Note: the PDK is modified. The flow below ran on ASAP7 with modified .lib files, in which the cells' delays, pin capacitances and power were randomly rescaled. The results are therefore not those of the original ASAP7. The other PDK files (.lef, .gds, wire RC) are unchanged.

<file path="src/rtl/axis_split_router_pkg.sv">
// Shared definitions for the 3-port AXI4-Stream split router.
// Contains the route field width, the drop route code and the FSM state encoding.
package axis_split_router_pkg;

  localparam int ROUTE_W = 2;

  // Route code that marks a frame to be consumed and counted, not forwarded.
  localparam logic [ROUTE_W-1:0] ROUTE_DROP = 2'd3;

  typedef enum logic [1:0] {
    SOF  = 2'd0,
    FWD  = 2'd1,
    DROP = 2'd2
  } state_e;

endpackage

</file>
<file path="src/rtl/axis_split_router_3_skid_reg.sv">
// axis_skid_reg: 2-entry registered skid buffer (output register + one skid entry).
// Ports:
//   clk, rst        clock, synchronous active-high reset
//   wr_en, wr_data  write side; the writer only writes while skid_empty=1
//   skid_empty      skid entry free; this is the write-side ready (registered only)
//   out_valid/out_data/out_ready  read side, AXI-style handshake
module axis_skid_reg #(
  parameter int W = 65
) (
  input  logic         clk,
  input  logic         rst,
  input  logic         wr_en,
  input  logic [W-1:0] wr_data,
  output logic         skid_empty,
  output logic         out_valid,
  output logic [W-1:0] out_data,
  input  logic         out_ready
);

  logic         out_valid_q, out_valid_d;
  logic [W-1:0] out_data_q, out_data_d;
  logic         skid_valid_q, skid_valid_d;
  logic [W-1:0] skid_data_q, skid_data_d;
  logic         pop;

  always_comb begin
    out_valid_d  = out_valid_q;
    out_data_d   = out_data_q;
    skid_valid_d = skid_valid_q;
    skid_data_d  = skid_data_q;
    pop          = out_valid_q & out_ready;
    if (skid_valid_q) begin
      // Skid full: no write can arrive; a read refills the output from the skid.
      if (pop) begin
        out_data_d   = skid_data_q;
        skid_valid_d = 1'b0;
      end
    end else if (wr_en) begin
      if (!out_valid_q || pop) begin
        out_valid_d = 1'b1;
        out_data_d  = wr_data;
      end else begin
        skid_valid_d = 1'b1;
        skid_data_d  = wr_data;
      end
    end else if (pop) begin
      out_valid_d = 1'b0;
    end
  end

  always_ff @(posedge clk) begin
    if (rst) begin
      out_valid_q  <= 1'b0;
      out_data_q   <= '0;
      skid_valid_q <= 1'b0;
      skid_data_q  <= '0;
    end else begin
      out_valid_q  <= out_valid_d;
      out_data_q   <= out_data_d;
      skid_valid_q <= skid_valid_d;
      skid_data_q  <= skid_data_d;
    end
  end

  assign skid_empty = ~skid_valid_q;
  assign out_valid  = out_valid_q;
  assign out_data   = out_data_q;

endmodule

</file>
<file path="src/rtl/axis_split_router_3.sv">
// axis_split_router_3: steers whole AXI4-Stream frames to one of three outputs
// using the 2-bit route field of the first beat; route 3 frames are dropped and counted.
// Ports:
//   clk, rst                    clock, synchronous active-high reset
//   s_axis_*                    input stream (tvalid/tdata/tlast/tready)
//   m00/m01/m02_axis_*          output streams, each behind a 2-entry skid buffer
//   drop_count                  saturating count of dropped frames
//
// state | meaning
// SOF   | waiting for the first beat of a frame; route decoded from s_axis_tdata
// FWD   | forwarding the rest of the frame to port sel_q
// DROP  | discarding the rest of a route-3 frame
module axis_split_router_3
  import axis_split_router_pkg::*;
#(
  parameter int DATA_WIDTH = 64,
  parameter int ROUTE_LSB  = 60,
  parameter int CNT_WIDTH  = 16
) (
  input  logic                  clk,
  input  logic                  rst,
  input  logic                  s_axis_tvalid,
  input  logic [DATA_WIDTH-1:0] s_axis_tdata,
  input  logic                  s_axis_tlast,
  output logic                  s_axis_tready,
  output logic                  m00_axis_tvalid,
  output logic [DATA_WIDTH-1:0] m00_axis_tdata,
  output logic                  m00_axis_tlast,
  input  logic                  m00_axis_tready,
  output logic                  m01_axis_tvalid,
  output logic [DATA_WIDTH-1:0] m01_axis_tdata,
  output logic                  m01_axis_tlast,
  input  logic                  m01_axis_tready,
  output logic                  m02_axis_tvalid,
  output logic [DATA_WIDTH-1:0] m02_axis_tdata,
  output logic                  m02_axis_tlast,
  input  logic                  m02_axis_tready,
  output logic [CNT_WIDTH-1:0]  drop_count
);

  state_e               state_q, state_d;
  logic [ROUTE_W-1:0]   sel_q, sel_d;
  logic [CNT_WIDTH-1:0] drop_q, drop_d;

  logic [ROUTE_W-1:0]   route;
  logic [ROUTE_W-1:0]   tgt;
  logic [3:0]           port_free;
  logic [2:0]           skid_empty;
  logic [2:0]           wr_en;
  logic [2:0]           m_valid, m_ready;
  logic [DATA_WIDTH:0]  m_pay [3];
  logic                 accept, fwd_ok;

  assign route = s_axis_tdata[ROUTE_LSB +: ROUTE_W];
  // Index 3 is the drop route, which can always accept.
  assign port_free = {1'b1, skid_empty};
  assign accept    = s_axis_tvalid & s_axis_tready;

  // State register
  always_ff @(posedge clk) begin
    if (rst) begin
      state_q <= SOF;
      sel_q   <= '0;
      drop_q  <= '0;
    end else begin
      state_q <= state_d;
      sel_q   <= sel_d;
      drop_q  <= drop_d;
    end
  end

  // Next-state logic
  always_comb begin
    logic drop_inc;
    state_d  = state_q;
    sel_d    = sel_q;
    drop_d   = drop_q;
    drop_inc = 1'b0;
    if (accept) begin
      case (state_q)
        SOF: begin
          if (route == ROUTE_DROP) begin
            if (s_axis_tlast) drop_inc = 1'b1;
            else              state_d  = DROP;
          end else begin
            sel_d = route;
            if (!s_axis_tlast) state_d = FWD;
          end
        end
        FWD: begin
          if (s_axis_tlast) state_d = SOF;
        end
        DROP: begin
          if (s_axis_tlast) begin
            drop_inc = 1'b1;
            state_d  = SOF;
          end
        end
        default: state_d = SOF;
      endcase
    end
    if (drop_inc && (drop_q != {CNT_WIDTH{1'b1}})) drop_d = drop_q + 1'b1;
  end

  // Output logic: input ready and per-port write enables
  always_comb begin
    s_axis_tready = 1'b0;
    tgt           = sel_q;
    fwd_ok        = 1'b0;
    case (state_q)
      SOF: begin
        s_axis_tready = port_free[route];
        tgt           = route;
        fwd_ok        = (route != ROUTE_DROP);
      end
      FWD: begin
        s_axis_tready = port_free[sel_q];
        fwd_ok        = 1'b1;
      end
      DROP: s_axis_tready = 1'b1;
      default: s_axis_tready = 1'b0;
    endcase
    wr_en[0] = accept & fwd_ok & (tgt == 2'd0);
    wr_en[1] = accept & fwd_ok & (tgt == 2'd1);
    wr_en[2] = accept & fwd_ok & (tgt == 2'd2);
  end

  assign m_ready = {m02_axis_tready, m01_axis_tready, m00_axis_tready};

  for (genvar p = 0; p < 3; p++) begin : g_port
    axis_skid_reg #(.W(DATA_WIDTH + 1)) u_skid (
      .clk       (clk),
      .rst       (rst),
      .wr_en     (wr_en[p]),
      .wr_data   ({s_axis_tlast, s_axis_tdata}),
      .skid_empty(skid_empty[p]),
      .out_valid (m_valid[p]),
      .out_data  (m_pay[p]),
      .out_ready (m_ready[p])
    );
  end

  assign m00_axis_tvalid = m_valid[0];
  assign m00_axis_tlast  = m_pay[0][DATA_WIDTH];
  assign m00_axis_tdata  = m_pay[0][DATA_WIDTH-1:0];
  assign m01_axis_tvalid = m_valid[1];
  assign m01_axis_tlast  = m_pay[1][DATA_WIDTH];
  assign m01_axis_tdata  = m_pay[1][DATA_WIDTH-1:0];
  assign m02_axis_tvalid = m_valid[2];
  assign m02_axis_tlast  = m_pay[2][DATA_WIDTH];
  assign m02_axis_tdata  = m_pay[2][DATA_WIDTH-1:0];
  assign drop_count      = drop_q;

endmodule

</file>
<file path="config.mk">
export PLATFORM = asap7
export DESIGN_NAME = axis_split_router_3
export DESIGN_NICKNAME = d
export VERILOG_FILES = /design/src/rtl/axis_split_router_pkg.sv /design/src/rtl/axis_split_router_3_skid_reg.sv /design/src/rtl/axis_split_router_3.sv
export SDC_FILE = /design/constraint.sdc
export NUM_CORES = 1
export LEC_CHECK = 0
export ABC_AREA = 1
export ABC_CLOCK_PERIOD_IN_PS = 1142
export BUFFER_PORTS_ARGS = -buffer_cell BUFx2_ASAP7_75t_R
export CORE_MARGIN = 2.5
export CORE_UTILIZATION = 44
export CORNER = TC
export CTS_CLUSTER_DIAMETER = 50
export DETAILED_ROUTE_END_ITERATION = 7
export GPL_TIMING_DRIVEN = 0
export PLACE_DENSITY = 0.61
export SYNTH_ARGS = -nofsm -noshare
export SYNTH_HDL_FRONTEND = slang
export SYNTH_SLANG_ARGS = --single-unit
export TC_NLDM_LIB_FILES = /design/modified/asap7sc7p5t_AO_RVT_TT_nldm_211120.lib /design/modified/asap7sc7p5t_INVBUF_RVT_TT_nldm_220122.lib /design/modified/asap7sc7p5t_OA_RVT_TT_nldm_211120.lib /design/modified/asap7sc7p5t_SIMPLE_RVT_TT_nldm_211120.lib /design/modified/asap7sc7p5t_SEQ_RVT_TT_nldm_220123.lib
</file>
<file path="constraint.sdc">
# times in ps, capacitances in fF
create_clock -name clk -period 1142 [get_ports clk]
set_input_delay 0 -clock clk [delete_from_list [all_inputs] [get_ports clk]]
set_output_delay 0 -clock clk [all_outputs]
set_load 5 [all_outputs]
</file>
<file path="asap7_excerpts/config.mk">
# Some lines of asap7/config.mk
# The design's config.mk overrides what is set with ?=.
export DONT_USE_CELLS          = *x1p*_ASAP7* *xp*_ASAP7*
export DONT_USE_CELLS          += SDF* ICG*
export PLACE_DENSITY ?= 0.60
export MIN_ROUTING_LAYER       ?= M2
export MIN_CLK_ROUTING_LAYER   ?= M4
export MAX_ROUTING_LAYER       ?= M7
</file>
<file path="asap7_excerpts/tech.lef">
# Some lines of asap7/lef/asap7_tech_1x_201209.lef
LAYER M1
  TYPE ROUTING ;
  DIRECTION VERTICAL ;
  PITCH 0.036 ;
  WIDTH 0.018 ;
END M1
LAYER M2
  TYPE ROUTING ;
  DIRECTION HORIZONTAL ;
  WIDTH 0.018 ;
  PITCH 0.045 0.036 ;
END M2
LAYER M3
  TYPE ROUTING ;
  DIRECTION VERTICAL ;
  PITCH 0.036 ;
  WIDTH 0.018 ;
END M3
LAYER M4
  TYPE ROUTING ;
  DIRECTION HORIZONTAL ;
  PITCH 0.048 ;
  WIDTH 0.024 ;
END M4
LAYER M5
  TYPE ROUTING ;
  DIRECTION VERTICAL ;
  PITCH 0.048 ;
  WIDTH 0.024 ;
END M5
LAYER M6
  TYPE ROUTING ;
  DIRECTION HORIZONTAL ;
  PITCH 0.064 ;
  WIDTH 0.032 ;
END M6
LAYER M7
  TYPE ROUTING ;
  DIRECTION VERTICAL ;
  PITCH 0.064 ;
  WIDTH 0.032 ;
  TYPE ROUTING ;
  DIRECTION VERTICAL ;
END M7
# Some lines of asap7/lef/asap7sc7p5t_28_R_1x_220121a.lef
SITE asap7sc7p5t
  CLASS CORE ;
  SIZE 0.054 BY 0.270 ;
END asap7sc7p5t
</file>
<file path="asap7_excerpts/setRC.tcl">
# Some lines of asap7/setRC.tcl
# kohm/um and fF/um, for estimates until the routed wires are extracted.
set_layer_rc -layer M2 -resistance 4.62311E-02 -capacitance 1.84542E-01
set_layer_rc -layer M3 -resistance 3.63251E-02 -capacitance 1.53955E-01
set_layer_rc -layer M4 -resistance 2.03083E-02 -capacitance 1.89434E-01
set_layer_rc -layer M5 -resistance 1.93005E-02 -capacitance 1.71593E-01
set_layer_rc -layer M6 -resistance 1.18619E-02 -capacitance 1.76146E-01
set_layer_rc -layer M7 -resistance 1.25311E-02 -capacitance 1.47030E-01
set_wire_rc -signal -resistance 3.23151E-02 -capacitance 1.73323E-01
set_wire_rc -clock -resistance 5.13971E-02 -capacitance 1.44549E-01
</file>
<file path="asap7_excerpts/modified/cells.lib">
/* modified .lib: these are not the original PDK's values */
/* An excerpt, not the whole library; the values are the modified ones that the flow read. Cells:
   for some kinds of gate, the type with the most total area after synthesis of the first run. Some
   cells of the worst setup path after synthesis of the first run are included. Some of that path's
   arcs have their delay table, with only the index points near the path's slews and loads. Of an
   arc's conditions, only those that set its delay on the path are kept. The other tables are
   samples, cut to their first index points. Units and nominal conditions, the same in each file,
   are given once. Other cells, attributes and tables are omitted. */
/* /design/modified/asap7sc7p5t_AO_RVT_TT_nldm_211120.lib (modified) */
library (asap7sc7p5t_AO_RVT_TT_nldm_211120) {
  delay_model : table_lookup;
  capacitive_load_unit (1,ff);
  leakage_power_unit : "1pW";
  time_unit : "1ps";
  voltage_unit : "1V";
  nom_voltage : 0.7;
  lu_table_template (delay_template_7x7_x1) {
    variable_1 : input_net_transition;
    variable_2 : total_output_net_capacitance;
  }
  power_lut_template (power_template_7x7_x1) {
    variable_1 : input_transition_time;
    variable_2 : total_output_net_capacitance;
  }
  cell (AOI211x1_ASAP7_75t_R) {
    area : 0.17496;
    pin (Y) {
      direction : output;
      function : "(!A1 * !B * !C) + (!A2 * !B * !C)";
      timing () {
        related_pin : "C";
        timing_sense : negative_unate;
        timing_type : combinational;
        when : "(!A1 * A2 * !B)";
        cell_fall (delay_template_7x7_x1) {
          index_1 ("10, 20");
          index_2 ("1.44, 2.88, 5.76");
          values ( \
            "14.2186, 20.0958, 31.5477", \
            "18.339, 24.3477, 35.8064" \
          );
        }
      }
    }
    pin (A1) {
      direction : input;
      capacitance : 0.755644;
    }
    pin (A2) {
      direction : input;
      capacitance : 0.832653;
    }
    pin (B) {
      direction : input;
      capacitance : 0.810218;
    }
    pin (C) {
      direction : input;
      capacitance : 0.887055;
    }
  }
  cell (AOI21x1_ASAP7_75t_R) {
    area : 0.11664;
    leakage_power () {
      value : 219.639;
    }
    pin (Y) {
      direction : output;
      function : "(!A1 * !B) + (!A2 * !B)";
      internal_power () {
        related_pin : "B";
        when : "(!A1 * !A2)";
        rise_power (power_template_7x7_x1) {
          index_1 ("5, 10");
          index_2 ("0.36, 0.72");
          values ( \
            "0.464192, 0.471415", \
            "0.453679, 0.462662" \
          );
        }
      }
    }
    pin (A1) {
      direction : input;
      capacitance : 1.02352;
    }
    pin (A2) {
      direction : input;
      capacitance : 0.886226;
    }
    pin (B) {
      direction : input;
      capacitance : 1.04362;
    }
  }
}
/* /design/modified/asap7sc7p5t_INVBUF_RVT_TT_nldm_220122.lib (modified) */
library (asap7sc7p5t_INVBUF_RVT_TT_nldm_211120) {
  lu_table_template (delay_template_7x7_x1) {
    variable_1 : input_net_transition;
    variable_2 : total_output_net_capacitance;
  }
  cell (BUFx2_ASAP7_75t_R) {
    area : 0.0729;
    leakage_power () {
      value : 152.797;
    }
    pin (Y) {
      direction : output;
      function : "A";
    }
    pin (A) {
      direction : input;
      capacitance : 0.625106;
    }
  }
  cell (BUFx6f_ASAP7_75t_R) {
    area : 0.1458;
    pin (Y) {
      direction : output;
      function : "A";
      timing () {
        related_pin : "A";
        timing_sense : positive_unate;
        timing_type : combinational;
        cell_rise (delay_template_7x7_x1) {
          index_1 ("10, 20, 40, 80, 160");
          index_2 ("5.76, 11.52");
          values ( \
            "18.2713, 22.4021", \
            "21.4682, 25.5819", \
            "26.375, 30.5339", \
            "33.081, 37.3122", \
            "42.0027, 46.4494" \
          );
        }
      }
    }
    pin (A) {
      direction : input;
      capacitance : 1.40736;
    }
  }
  cell (INVx1_ASAP7_75t_R) {
    area : 0.04374;
    leakage_power () {
      value : 82.8773;
    }
    pin (Y) {
      direction : output;
      function : "!A";
    }
    pin (A) {
      direction : input;
      capacitance : 0.68812;
    }
  }
  cell (INVx3_ASAP7_75t_R) {
    area : 0.0729;
    pin (Y) {
      direction : output;
      function : "!A";
      timing () {
        related_pin : "A";
        timing_sense : negative_unate;
        timing_type : combinational;
        cell_rise (delay_template_7x7_x1) {
          index_1 ("20, 40, 80");
          index_2 ("5.76, 11.52, 23.04");
          values ( \
            "20.68, 29.8691, 48.3205", \
            "28.0773, 39.0845, 57.6339", \
            "38.127, 53.4174, 75.8184" \
          );
        }
      }
    }
    pin (A) {
      direction : input;
      capacitance : 1.96121;
    }
  }
}
/* /design/modified/asap7sc7p5t_OA_RVT_TT_nldm_211120.lib (modified) */
library (asap7sc7p5t_OA_RVT_TT_nldm_211120) {
  lu_table_template (delay_template_7x7_x1) {
    variable_1 : input_net_transition;
    variable_2 : total_output_net_capacitance;
  }
  power_lut_template (power_template_7x7_x1) {
    variable_1 : input_transition_time;
    variable_2 : total_output_net_capacitance;
  }
  cell (OA21x2_ASAP7_75t_R) {
    area : 0.10206;
    pin (Y) {
      direction : output;
      function : "(A1 * B) + (A2 * B)";
      timing () {
        related_pin : "B";
        timing_sense : positive_unate;
        timing_type : combinational;
        when : "(A1 * !A2)";
        cell_rise (delay_template_7x7_x1) {
          index_1 ("20, 40");
          index_2 ("1.44, 2.88, 5.76");
          values ( \
            "36.8393, 42.1976, 51.5145", \
            "42.771, 48.1945, 57.5929" \
          );
        }
      }
    }
    pin (A1) {
      direction : input;
      capacitance : 0.460388;
    }
    pin (A2) {
      direction : input;
      capacitance : 0.48546;
    }
    pin (B) {
      direction : input;
      capacitance : 0.475303;
    }
  }
  cell (OAI21x1_ASAP7_75t_R) {
    area : 0.11664;
    leakage_power () {
      value : 151.292;
    }
    pin (Y) {
      direction : output;
      function : "(!A1 * !A2) + (!B)";
      internal_power () {
        related_pin : "B";
        when : "(!A1 * A2)";
        rise_power (power_template_7x7_x1) {
          index_1 ("5, 10, 20");
          index_2 ("0.72, 1.44");
          values ( \
            "0.557626, 0.563616", \
            "0.541384, 0.552231", \
            "0.534325, 0.537495" \
          );
        }
      }
    }
    pin (A1) {
      direction : input;
      capacitance : 0.923292;
    }
    pin (A2) {
      direction : input;
      capacitance : 0.790573;
    }
    pin (B) {
      direction : input;
      capacitance : 1.03807;
    }
  }
}
/* /design/modified/asap7sc7p5t_SIMPLE_RVT_TT_nldm_211120.lib (modified) */
library (asap7sc7p5t_SIMPLE_RVT_TT_nldm_211120) {
  lu_table_template (delay_template_7x7_x1) {
    variable_1 : input_net_transition;
    variable_2 : total_output_net_capacitance;
  }
  cell (AND4x1_ASAP7_75t_R) {
    area : 0.10206;
    leakage_power () {
      value : 98.5767;
    }
    pin (Y) {
      direction : output;
      function : "(A * B * C * D)";
      timing () {
        related_pin : "A";
        timing_sense : positive_unate;
        timing_type : combinational;
        cell_rise (delay_template_7x7_x1) {
          index_1 ("5, 10, 20");
          index_2 ("0.72, 1.44, 2.88");
          values ( \
            "44.6434, 51.6359, 63.4688", \
            "46.5568, 53.6092, 65.3548", \
            "50.9865, 57.9716, 69.7642" \
          );
        }
      }
    }
    pin (A) {
      direction : input;
      capacitance : 0.677867;
    }
    pin (B) {
      direction : input;
      capacitance : 0.629874;
    }
    pin (C) {
      direction : input;
      capacitance : 0.626207;
    }
    pin (D) {
      direction : input;
      capacitance : 0.647268;
    }
  }
  cell (NAND2x1_ASAP7_75t_R) {
    area : 0.08748;
    leakage_power () {
      value : 162.399;
    }
    pin (Y) {
      direction : output;
      function : "(!A) + (!B)";
    }
    pin (A) {
      direction : input;
      capacitance : 1.18822;
    }
    pin (B) {
      direction : input;
      capacitance : 1.1884;
    }
  }
  cell (NAND2x2_ASAP7_75t_R) {
    area : 0.1458;
    pin (Y) {
      direction : output;
      function : "(!A) + (!B)";
      timing () {
        related_pin : "A";
        timing_sense : negative_unate;
        timing_type : combinational;
        cell_rise (delay_template_7x7_x1) {
          index_1 ("20, 40, 80");
          index_2 ("1.44, 2.88");
          values ( \
            "26.9113, 32.1468", \
            "36.4475, 43.4874", \
            "49.7132, 59.6518" \
          );
        }
      }
    }
    pin (A) {
      direction : input;
      capacitance : 2.30646;
    }
    pin (B) {
      direction : input;
      capacitance : 2.44742;
    }
  }
  cell (NOR2x1_ASAP7_75t_R) {
    area : 0.08748;
    leakage_power () {
      value : 80.4215;
    }
    pin (Y) {
      direction : output;
      function : "(!A * !B)";
    }
    pin (A) {
      direction : input;
      capacitance : 1.14155;
    }
    pin (B) {
      direction : input;
      capacitance : 1.15959;
    }
  }
  cell (NOR2x2_ASAP7_75t_R) {
    area : 0.1458;
    pin (Y) {
      direction : output;
      function : "(!A * !B)";
      timing () {
        related_pin : "B";
        timing_sense : negative_unate;
        timing_type : combinational;
        cell_fall (delay_template_7x7_x1) {
          index_1 ("40, 80");
          index_2 ("1.44, 2.88, 5.76");
          values ( \
            "18.8101, 24.0846, 32.1382", \
            "24.8346, 31.896, 43.0462" \
          );
        }
      }
    }
    pin (A) {
      direction : input;
      capacitance : 2.2011;
    }
    pin (B) {
      direction : input;
      capacitance : 2.33795;
    }
  }
  cell (OR3x1_ASAP7_75t_R) {
    area : 0.08748;
    leakage_power () {
      value : 108.665;
    }
    pin (Y) {
      direction : output;
      function : "(A) + (B) + (C)";
      timing () {
        related_pin : "A";
        timing_sense : positive_unate;
        timing_type : combinational;
        cell_rise (delay_template_7x7_x1) {
          index_1 ("5, 10");
          index_2 ("0.72, 1.44, 2.88");
          values ( \
            "12.5064, 15.3831, 20.8499", \
            "14.0816, 16.9528, 22.4282" \
          );
        }
      }
    }
    pin (A) {
      direction : input;
      capacitance : 0.632915;
    }
    pin (B) {
      direction : input;
      capacitance : 0.591776;
    }
    pin (C) {
      direction : input;
      capacitance : 0.592082;
    }
  }
  cell (XOR2x2_ASAP7_75t_R) {
    area : 0.16038;
    leakage_power () {
      value : 404.409;
    }
    pin (Y) {
      direction : output;
      function : "(A * !B) + (!A * B)";
      timing () {
        related_pin : "A";
        timing_sense : positive_unate;
        timing_type : combinational;
        when : "!B";
        cell_rise (delay_template_7x7_x1) {
          index_1 ("5, 10");
          index_2 ("1.44, 2.88");
          values ( \
            "24.1892, 28.2916", \
            "25.4559, 29.5555" \
          );
        }
      }
    }
    pin (A) {
      direction : input;
      capacitance : 0.819545;
    }
    pin (B) {
      direction : input;
      capacitance : 0.865108;
    }
  }
}
/* /design/modified/asap7sc7p5t_SEQ_RVT_TT_nldm_220123.lib (modified) */
library (asap7sc7p5t_SEQ_RVT_TT_nldm_220123) {
  lu_table_template (delay_template_7x7) {
    variable_1 : input_net_transition;
    variable_2 : total_output_net_capacitance;
  }
  power_lut_template (passive_power_template_7x1) {
    variable_1 : input_transition_time;
  }
  cell (DFFHQNx1_ASAP7_75t_R) {
    area : 0.2916;
    leakage_power () {
      value : 402.04;
    }
    pin (QN) {
      direction : output;
      function : "IQN";
      timing () {
        related_pin : "CLK";
        timing_sense : non_unate;
        timing_type : rising_edge;
        cell_fall (delay_template_7x7) {
          index_1 ("5, 10");
          index_2 ("2.88, 5.76");
          values ( \
            "87.8279, 106.343", \
            "90.4178, 108.934" \
          );
        }
      }
    }
    pin (CLK) {
      direction : input;
      capacitance : 0.446252;
      internal_power () {
        when : "(!D * !QN)";
        fall_power (passive_power_template_7x1) {
          index_1 ("5, 10");
          values ( \
            "1.06734, 1.06095" \
          );
        }
      }
    }
    pin (D) {
      direction : input;
      capacitance : 0.525293;
    }
    ff (IQN,IQNN) {
      clocked_on : "CLK";
      next_state : "!D";
    }
  }
}
</file>
Results with the modified .lib:
Word-level counts from Yosys, hierarchy flattened
Index checks and enable logic that the tools add are counted.
Widths: inputs -> output; s select.
Storage, ports and cells
  bits in registers: 416
  word-level logic and storage cells: 127
  input bits: 71
  output and inout port bits: 215
Operators by class
  equal/unequal tests: 15
  reduce and logical (&&, ||, !) cells: 30
  muxes and demuxes: 49
  bitwise logic cells: 15
  add/sub/neg operators: 1
  magnitude comparators: 2
Operator list (count)
  $mux 65: 12
  $reduce_and 3->1: 11
  $mux 1: 26
  $reduce_bool 2->1: 9
  $add 16x1->16 const B: 1
  $ne 16x16->1 const B: 1
  $ne 2x2->1 const B: 8
  $mux 2: 5
  $and 1x1->1: 8
  $not 1->1: 7
  $eq 2x2->1 const B: 3
  $lt 2x3->1 const B: 2
  $bmux 1 s2: 2
  $eq 2x1->1 const B: 2
  $logic_not 2->1: 2
  $pmux 1 s2: 2
  $pmux 2 s2: 1
  $logic_not 1->1: 3
  $logic_or 1x1->1: 3
  $pmux 1 s3: 1
  $ne 2x1->1 const B: 1
  $reduce_or 2->1: 1
  $logic_and 1x1->1: 1

Logic depth before layout (Yosys ltp)
Gate-level depths: netlist of the first run.
  word-level depth: 9
  depth in mapped cells: 12
  mapped depth without buffers: 9

By module
Synthesis of the first run repeated with hierarchy kept, for this count alone.
Unflattened totals
  cell total of the unflattened synthesis: 2579
  area, all modules: 325.863 µm²
By module, submodules not included
  axis_skid_reg: cells each 797, sequential area each 38.491 µm², area an instance 101.112 µm², times used 3
  axis_split_router_3: cells each 188, sequential area each 5.832 µm², area an instance 22.526 µm², times used 1

Worst setup path before layout of the first run
No wires, ideal clock.
  path kind: reg-to-reg
  from: register state_q[0]
  to: register g_port[0].u_skid.out_data_q[22]
  setup time: 30.6 ps
  cell stages (with the launch flop): 12
  period minus slack after synthesis: 448.1 ps
  slack: 693.9 ps
  data required time: 1111.4 ps
  arrival time: 417.5 ps
  buffers on the path: 3
  cells stage by stage: DFFHQNx1 > INVx3 > NOR2x2 > NAND2x2 > OA21x2 > BUFx3 > AOI211x1 > AOI21x1 > BUFx6f > BUFx6f > OAI21x1 > AOI21x1
On the way
  longest elaborated chain between the ends: 7
  elaborated cells on any way between the ends: 12
  classes of those cells: eq/ne (2); mux (3); bitwise (3); reduce/logical (4)
Ends and longest elaborated chain
  start, declared: line axis_split_router_3.sv:41  | state_e state_q, state_d;
  start signal, assigned: line axis_split_router_3.sv:66  | state_q <= state_d;
  $eq 2x2->1, or another cell as far along: line axis_split_router_3.sv:110  | case (state_q)
  $pmux 1 s3: line axis_split_router_3.sv:110
  $and 1x1->1: line axis_split_router_3.sv:57  | assign accept = s_axis_tvalid & s_axis_tready;
  $and 1x1->1: line axis_split_router_3.sv:123  | wr_en[0] = accept & fwd_ok & (tgt == 2'd0);
  $and 1x1->1 (*): line axis_split_router_3.sv:123
  $reduce_bool 2->1 (no source line) (*)
  $reduce_and 3->1 (no source line) (*)
  end signal, assigned: line axis_split_router_3_skid_reg.sv:59  | out_data_q <= out_data_d;
  end, declared: line axis_split_router_3_skid_reg.sv:21  | logic [W-1:0] out_data_q, out_data_d;
Every way passes the cells marked *; elsewhere a longest branch is shown, timed or not.
A chain may end at the register's enable or synchronous reset.

Worst setup path after layout of the first run
  from: register state_q[0]
  to: register g_port[1].u_skid.out_data_q[43]
On the way
  longest elaborated chain between the ends: 7
  elaborated cells on any way between the ends: 12
  classes of those cells: eq/ne (3); mux (3); bitwise (3); reduce/logical (3)
Ends and longest elaborated chain
  $eq 2x2->1, or another cell as far along: line axis_split_router_3.sv:110
  $pmux 1 s3: line axis_split_router_3.sv:110
  $and 1x1->1: line axis_split_router_3.sv:57
  $and 1x1->1: line axis_split_router_3.sv:124  | wr_en[1] = accept & fwd_ok & (tgt == 2'd1);
  $and 1x1->1 (*): line axis_split_router_3.sv:124
  $reduce_bool 2->1 (no source line) (*)
  $reduce_and 3->1 (no source line) (*)
  end signal, assigned: line axis_split_router_3_skid_reg.sv:59
  end, declared: line axis_split_router_3_skid_reg.sv:21
Marked as above.

Cells and area after synthesis of the first run, for the excerpt's cell types
Instances and area
  DFFHQNx1: count 416, total area 121.306 µm²
  AOI21x1: count 419, total area 48.872 µm²
  OAI21x1: count 408, total area 47.589 µm²
  OR3x1: count 284, total area 24.844 µm²
  INVx1: count 490, total area 21.433 µm²
  NOR2x1: count 215, total area 18.808 µm²
  BUFx2: count 248, total area 18.079 µm²
  BUFx6f: count 12, total area 1.750 µm²
  NAND2x1: count 15, total area 1.312 µm²
  XOR2x2: count 7, total area 1.123 µm²
  AOI211x1: count 5, total area 0.875 µm²
  OA21x2: count 8, total area 0.816 µm²
  NAND2x2: count 2, total area 0.292 µm²
  NOR2x2: count 2, total area 0.292 µm²
  AND4x1: count 1, total area 0.102 µm²
  INVx3: count 1, total area 0.073 µm²
  other types (11): count 382, total area 37.369 µm²
  all cells: count 2915, total area 344.934 µm²

Worst setup path after synthesis of the first run, arc by arc
No wires, ideal clock.
Start of the path
  path kind: reg-to-reg
  launch clock arrival: 0.0 ps
Arc by arc
  DFFHQNx1: timing arc CLK->QN, transitions rise->fall, input slew 0.0 ps, fanout 4, load capacitance 4.78 fF, cell delay 97.4 ps, arrival at the output 97.4 ps
  INVx3: timing arc A->Y, transitions fall->rise, input slew 69.9 ps, fanout 6, load capacitance 7.00 fF, cell delay 38.7 ps, arrival at the output 136.1 ps
  NOR2x2: timing arc B->Y, transitions rise->fall, input slew 45.3 ps, fanout 3, load capacitance 3.49 fF, cell delay 26.9 ps, arrival at the output 163.0 ps
  NAND2x2: timing arc A->Y, transitions fall->rise, input slew 29.8 ps, fanout 3, load capacitance 2.58 fF, cell delay 36.4 ps, arrival at the output 199.4 ps
  OA21x2: timing arc B->Y, transitions rise->rise, input slew 39.0 ps, fanout 1, load capacitance 0.74 fF, cell delay 39.8 ps, arrival at the output 239.3 ps
  BUFx3: timing arc A->Y, transitions rise->rise, input slew 16.4 ps, fanout 8, load capacitance 5.13 fF, cell delay 24.1 ps, arrival at the output 263.4 ps
  AOI211x1: timing arc C->Y, transitions rise->fall, input slew 18.7 ps, fanout 3, load capacitance 2.66 fF, cell delay 22.9 ps, arrival at the output 286.3 ps
  AOI21x1: timing arc A2->Y, transitions fall->rise, input slew 58.9 ps, fanout 5, load capacitance 3.91 fF, cell delay 43.4 ps, arrival at the output 329.7 ps
  BUFx6f: timing arc A->Y, transitions rise->rise, input slew 57.0 ps, fanout 10, load capacitance 9.19 fF, cell delay 31.7 ps, arrival at the output 361.4 ps
  BUFx6f: timing arc A->Y, transitions rise->rise, input slew 18.5 ps, fanout 10, load capacitance 7.91 fF, cell delay 22.5 ps, arrival at the output 383.9 ps
  OAI21x1: timing arc A2->Y, transitions rise->fall, input slew 15.5 ps, fanout 1, load capacitance 1.02 fF, cell delay 16.3 ps, arrival at the output 400.2 ps
  AOI21x1: timing arc A1->Y, transitions fall->rise, input slew 34.5 ps, fanout 1, load capacitance 0.53 fF, cell delay 17.3 ps, arrival at the output 417.5 ps
At the end point
  arrival time: 417.5 ps
  data required time: 1111.4 ps
  slack: 693.9 ps

Results with the modified .lib:
==> results of run 1 <==
## per-layer routing
layer	up-vias	GRT usage [%]	wire length [microns]
M1	10720	-	-
M2	15260	25.58	3912
M3	1698	21.89	4835
M4	209	3.026	1018
M5	2	1.806	294
M6	0	0	0
M7	-	0	0
## power groups by stage
| stage | registers, mW | clock network (mW) | logic, mW |
|---|---|---|---|
| 3_3_place_gp | 0.889 | 0 | 0.309 |
| 4_1_cts | 0.862 | 0.424 | 0.331 |
| 6_report | 0.860 | 0.422 | 0.332 |
| 2_1_floorplan | 0.889 | 0 | 0.241 |
| 5_1_grt | 0.858 | 0.436 | 0.343 |
| 3_5_place_dp | 0.890 | 0 | 0.311 |
## worst min path at each step
stage | from | slack (ps) | endpoint | cells past startpoint
after global placement | m01_axis_tready | 29 | g_port[1].u_skid.skid_valid_q | 3
final | s_axis_tdata[40] | 2 | g_port[1].u_skid.skid_data_q[40] | 6
after global routing | s_axis_tdata[50] | 1 | g_port[0].u_skid.skid_data_q[50] | 6
after floorplan | m00_axis_tready | 9 | g_port[0].u_skid.skid_valid_q | 2
after CTS | s_axis_tdata[14] | 0.2 | g_port[1].u_skid.skid_data_q[14] | 6
after detailed placement | m00_axis_tready | 30 | g_port[0].u_skid.skid_valid_q | 3
## cell families (layout without fill, tap and decap cells)
group	count (synthesis)	after routing	synth area share (%)
AND/OR/NAND/NOR	661	661	17.98
XOR/XNOR	8	8	0.3720
AO/OA/AOI/OAI	1041	1041	33.55
flip-flops	416	416	35.17
buffers and inverters	789	1314	12.93
## synthesized netlist by cell type (12+ instances only)
master,instances,area [sq um]
NAND2x1,15,1.312
AOI21x1,419,48.87
NOR2x1,215,18.81
BUFx6f,12,1.750
DFFHQNx1,416,121.3
AO21x1,201,17.58
OR5x1,131,15.28
OAI21x1,408,47.59
OR3x1,284,24.84
BUFx3,33,2.887
BUFx2,248,18.08
INVx1,490,21.43
## cells in the final DEF, fill, tap and decap left out, drive strengths merged, types with 8 or more instances in the layout
| cell | n |
|---|---|
| BUF | 811 |
| INV | 503 |
| AOI21 | 419 |
| DFFHQN | 416 |
| OAI21 | 408 |
| OR3 | 284 |
| NOR2 | 217 |
| AO21 | 201 |
| OR5 | 131 |
| NAND2 | 17 |
| OA21 | 8 |
## layout make-up
cell class	instances	area [sq um]	area share, %
Tap cell	256	7.465	1.883
Sequential cell	416	121.3	30.59
Inverter	495	21.77	5.490
Buffer	294	22.83	5.758
Clock buffer	32	8.150	2.056
Clock inverter	8	0.5978	0.1508
Timing Repair Buffer	485	35.36	8.917
Multi-Input combinational cell	1710	179.0	45.15
## per-stage QoR
| step | area [sq um] | util, % | total power, mW | setup WS (ps) |
|---|---|---|---|---|
| 3_3_place_gp | 373.0 | 48.52 | 1.199 | 620.8 |
| 4_1_cts | 396.5 | 51.57 | 1.616 | 612.8 |
| 3_5_place_dp | 373.0 | 48.52 | 1.201 | 616.4 |
| 6_report | 396.5 | 51.57 | 1.613 | 608.6 |
| 5_1_grt | 396.5 | 51.57 | 1.638 | 587.7 |
| 2_1_floorplan | 344.9 | - | 1.131 | 693.9 |
## critical path: stages, from the launching register on
cell,delay (ps)
DFFHQNx1,108
INVx3,42
NOR2x2,30
NAND2x2,40
OA21x2,41
BUFx3,28
AOI211x1,28
AOI21x1,73
BUFx6f,44
BUFx3,32
OR3x1,19
AOI21x1,11
BUFx2,22
## state kept, by name, indices dropped and copies added (netlist names)
| signal | count |
|---|---|
| state_q | 2 |
| sel_q | 2 |
| g_port.u_skid.out_data | 195 |
| g_port.u_skid.skid_valid_q | 3 |
| drop_count | 16 |
| g_port.u_skid.skid_data_q | 195 |
| g_port.u_skid.out_valid | 3 |
## repair_timing
action / in CTS / in global routing
hold buffers: 202 / 0
setup endpoints to repair: 0 / 0
hold endpoints to repair: 395 / 0
==> qor.yml, run 1 <==
setup_path:
  required_time_worst_endpoint_ps: 1234
  crit_path_end_kind: "register"
  setup.worst_path.end: "g_port[1].u_skid.out_data[43]"
  critPathMaxFanout: 10
  setup.worst_path.start: "state_q[0]"
  r2r.worst_path.cells: 12
  cp-start-kind: "register"
  worst-r2r-setup-slack_ps: 609
  worstSetupPathType: "reg -> reg"
  crit-reg2reg-launch: "state_q[0]"
  timing.critical_path.arrival_ps: 625
  timing.rr.end: "g_port[1].u_skid.out_data[43]"
power:
  switching_fraction_pct: 21.49
  power.share.clock_pct: 26.1
  pwr_density_cell_nw_per_um2: 4068
  total_switching_power_uw: 346.7
  p_int_mw: 1.266
  seq_power_share_pct: 53.3
  leakagePower_nw: 520.1
  power.ir.vdd_worst_mv: 2.050
  combinationalPowerShare_pct: 20.6
cts:
  cts_setup_buffers: 0
  cts.path.max_buffers: 3
  cts.root.buffer_cell: "BUFx8"
  cts_inserted_buffers: 22
  sink_count_of_the_clock_tree: 416
  cts_tree: "done"
  path_clk_slew_ps: 17
  cts-resized-gates: 0
  insertion_delay_ps: 99
  cts_htree_levels: 1
die:
  die-width_microns: 33.00
  floorplan.initialDensity_pct: 44.86
  std_cell_rows: 102
  core_sq_um: 768.9
  design.die.area_sq_um: 1089
  ioPinCount: 286
  die_h_microns: 33.00
route:
  viasPerCell: 7.545
  firstDrtPassIters: 4
  post_detailed_routing_wire_length_microns: 10060
  avgRoutedWirePerCell_microns: 2.722
  postRouteAntennaNets: 0
  violation_count_after_the_first_detailed_route_iteration: 608
  drt_drc_violations_left: 0
  dr_total_vias: 27890
sta:
  hold_viol: 0
  grt_setup_unrepaired: "no"
  worst-slew-pin-transition_ps: 126.1
  slew_headroom_pct: 60.60
  timing.setup.tns_ps: 0
  setup_viol: 0
  finalCritPeriodShare_pct: 46.71
  achievable-frequency_mhz: 1875
  finalMaxSlewViolations: 0
  fin_worst_hold_slack_ps: 1.518
  clock-skew-final_ps: 12.21
  fin_crit_period_ps: 533.4
flow_run:
  max-cap-violations: 0
final_layout:
  number_of_diodes: 0
  final_layout_size_suffix_gt1_share_pct: 24.74
  layout-area-overhead-vs-synth_pct: 14.95
  instances_no_fill: 3696
  finish.net_count: 3495
  n_fill_cell: 4284
synth:
  synth_area_sq_um: 344.9
  yosysUniqueCellTypes: 27
  synthFlopType: "DFFHQNx1"
  synth_warnings: 1
  synth-seq-area-share_pct: 35.17
  synth.net_count: 2986
  synth-seq-cells: 416
  netlist_instances: 2915
  synth.avg_cell_area_sq_um: 0.1183
  postSynth.asyncResetShare_pct: 0
placement:
  place.detailed.instances: 3454
  finalWeightedCongestion: 0.5929
  port-buffer-count: 283
  hpwlAfterDp_microns: 7737
hold_path:
  hold_path.class: "in -> reg"
global_routing:
  overflow: 0
  grt_max_degree: 27
  grt.total_usage_pct: 10.81
  wire_length_of_the_first_global_routing_pass_microns: 14780
  first_global_vias: 24620
status:
  run_status: "finished clean"
No activity file was read; power rests on OpenSTA's default activity.
==> inputs of run 2 (changes only) <==
- ABC_CLOCK_PERIOD_IN_PS: 1142 -> 481
- PLACE_DENSITY: 0.61 -> 0.64
- clock period: 1142 -> 481 ps (I/O delays scaled with it)
Results with the modified .lib:
==> qor.yml, run 2 (synthesized netlist as in run 1, its figures left out) <==
hold_path:
  hold_path.class: "in -> reg"
  hold_start: "s_axis_tdata[21]"
cts:
  cts.root.buffer_cell: "BUFx8"
  cts_inserted_buffers: 22
  cts_tree: "done"
  insertion_delay_ps: 96
  cts_htree_levels: 1
  cts.path.max_buffers: 3
  path_clk_slew_ps: 20
  sink_count_of_the_clock_tree: 416
setup_path:
  timing.critical_path.arrival_ps: 549
  critPathMaxFanout: 11
  most_used_cell_along_the_critical_path: "BUFx3"
  crit_path_end_kind: "register"
  cp-start-kind: "register"
  worst_path_dominant_cell_family: "buffers and inverters"
  path_cells: "INVx3 > BUFx3 > BUFx3 > OR3x1 > OAI21x1 > AND2x4 > AOI21x1 > BUFx3 > BUFx6f > BUFx12f > OR3x1 > AOI21x1"
  cp_buf_inv_count: 6
  worstSetupPathType: "reg -> reg"
  setup.worst_path.start: "state_q[0]"
  critical_path_cell_with_the_highest_stage_delay: "DFFHQNx1"
  required_time_worst_endpoint_ps: 549
  crit-reg2reg-launch: "state_q[0]"
  worst_path_largest_cell_delay_ps: 98
route:
  post_detailed_routing_wire_length_microns: 10080
  viasPerCell: 7.595
  drt_drc_violations_left: 0
  firstDrtPassIters: 4
  postRouteAntennaNets: 0
  violation_count_after_the_first_detailed_route_iteration: 544
  avgRoutedWirePerCell_microns: 2.720
  dr_total_vias: 28160
die:
  core_sq_um: 768.9
  design.die.area_sq_um: 1089
  die_h_microns: 33.00
  floorplan.initialDensity_pct: 44.86
  die-width_microns: 33.00
  ioPinCount: 286
  std_cell_rows: 102
sta:
  fin_crit_period_ps: 481.1
  hold_viol: 0
  slew_headroom_pct: 66.68
  grt_setup_unrepaired: "yes"
  achievable-frequency_mhz: 2079
  worst-slew-pin-transition_ps: 106.6
  finalCritPeriodShare_pct: 100.0
  setup_viol: 1
  clock-skew-final_ps: 10.55
  finalMaxSlewViolations: 0
  timing.setup.tns_ps: -0.06761
  setup_slack_of_the_critical_path_after_layout_ps: -0.06761
power:
  total_power_mw: 3.826
  power.ir.vdd_worst_mv: 5.121
  power.share.clock_pct: 25.2
  seq_power_share_pct: 53.4
  switching_fraction_pct: 21.53
  total_switching_power_uw: 823.5
  leakagePower_nw: 526.0
  p_int_mw: 3.002
  pwr_density_cell_nw_per_um2: 9599
  combinationalPowerShare_pct: 21.4
final_layout:
  number_of_diodes: 0
  commonest_cells_after_routing_fill_and_taps_aside: "BUFx2, INVx1, AOI21x1"
  area_occupied_by_multi_input_gates_sq_um: 179.3
  final_layout_size_suffix_gt1_share_pct: 25.14
  layout.cells.most_common: "BUFx2"
  instances_no_fill: 3708
  final-seq-area_sq_um: 121.3
  layout-area-overhead-vs-synth_pct: 15.53
  finish.net_count: 3508
  n_fill_cell: 4169
placement:
  port-buffer-count: 283
  place.detailed.instances: 3454
  hpwlAfterDp_microns: 7720
  finalWeightedCongestion: 0.5912
status:
  violations: "setup timing"
  run_status: "complete, but fails checks"
global_routing:
  grt.total_usage_pct: 10.75
  overflow: 0
  first_global_vias: 24920
  grt_max_degree: 26
  wire_length_of_the_first_global_routing_pass_microns: 14680
flow_run:
  max-cap-violations: 0
run 2: changes by cell type in the layout (fill, tap and decap cells not counted), moves of 2 or more:
cell	before	now
INVx3	7	5
BUFx12f	0	2
BUFx6f	12	16
BUFx2	738	719
BUFx4f	1	6
INVx2	4	9
NAND2x2	2	5
BUFx3	33	52
NAND2x1	15	12
run 2: tightest hold or removal path: cells and delay by family:
family / cells / cell delay (ps)
buffers and inverters: 4 / 83
and+or+nand+nor: 1 / 27
AOI/OAI and AO/OA: 1 / 11
run 2: per-stage QoR:
step / hold WS (ps) / util, % / worst slack, ps / instance area, sq um
3_5_place_dp: 30.19 / 48.52 / -42.76 / 373.0
3_3_place_gp: 28.98 / 48.52 / -40.34 / 373.0
5_1_grt: 0.5180 / 51.83 / -3.918 / 398.5
4_1_cts: 0.1925 / 51.59 / -1.618 / 396.6
6_report: 2.834 / 51.83 / -0.06761 / 398.5
2_1_floorplan: 9.364 / - / 32.95 / 344.9
run 2: final timing paths:
check                                           to  slack, ps  depth (start not counted)
hold / removal    g_port[1].u_skid.skid_data_q[21]          3                          6
setup / recovery     g_port[0].u_skid.out_data[42]      -0.07                         12
hold reg to reg                     drop_count[15]         91                          1
setup reg to reg     g_port[0].u_skid.out_data[42]      -0.07                         12
run 2: timing repair:
| item | in CTS | in global routing |
|---|---|---|
| setup endpoints to repair | 350 | 346 |
| pin swaps | 5 | 7 |
| gates resized for setup | 6 | 24 |
| hold buffers | 195 | 0 |
| endpoints found under the hold margin | 392 | 0 |
| cloned | 0 | 1 |
| setup buffers | 8 | 11 |
run 2: cell type report:
type                    count  share of cell area (%)
clock buffers              29                   1.928
repair buffers            498                   9.234
flip-flops and latches    416                   30.44
multi-input cells        1710                   44.99
plain buffers             294                   5.898
inverters                 495                   5.470
well taps                 256                   1.873
clock inverters            10                  0.1720
run 2: power groups by stage:
stage | sequential [mW] | combinational (mW) | clock (mW)
3_3_place_gp | 2.11 | 0.732 | 0
3_5_place_dp | 2.11 | 0.738 | 0
5_1_grt | 2.04 | 0.848 | 0.998
2_1_floorplan | 2.11 | 0.573 | 0
6_report | 2.04 | 0.820 | 0.963
4_1_cts | 2.05 | 0.794 | 0.968
run 2: per-layer routing:
layer / vias up / share of wire [%] / GRT usage [%] / wire length (microns)
M4: 256 / 9.6 / 2.449 / 973
M1: 10750 / - / - / -
M7: - / 0.040 / 0 / 4
M5: 2 / 3.4 / 2.268 / 343
M2: 15470 / 38 / 24.79 / 3803
M3: 1688 / 49 / 22.40 / 4958
M6: 2 / 0 / 0 / 0
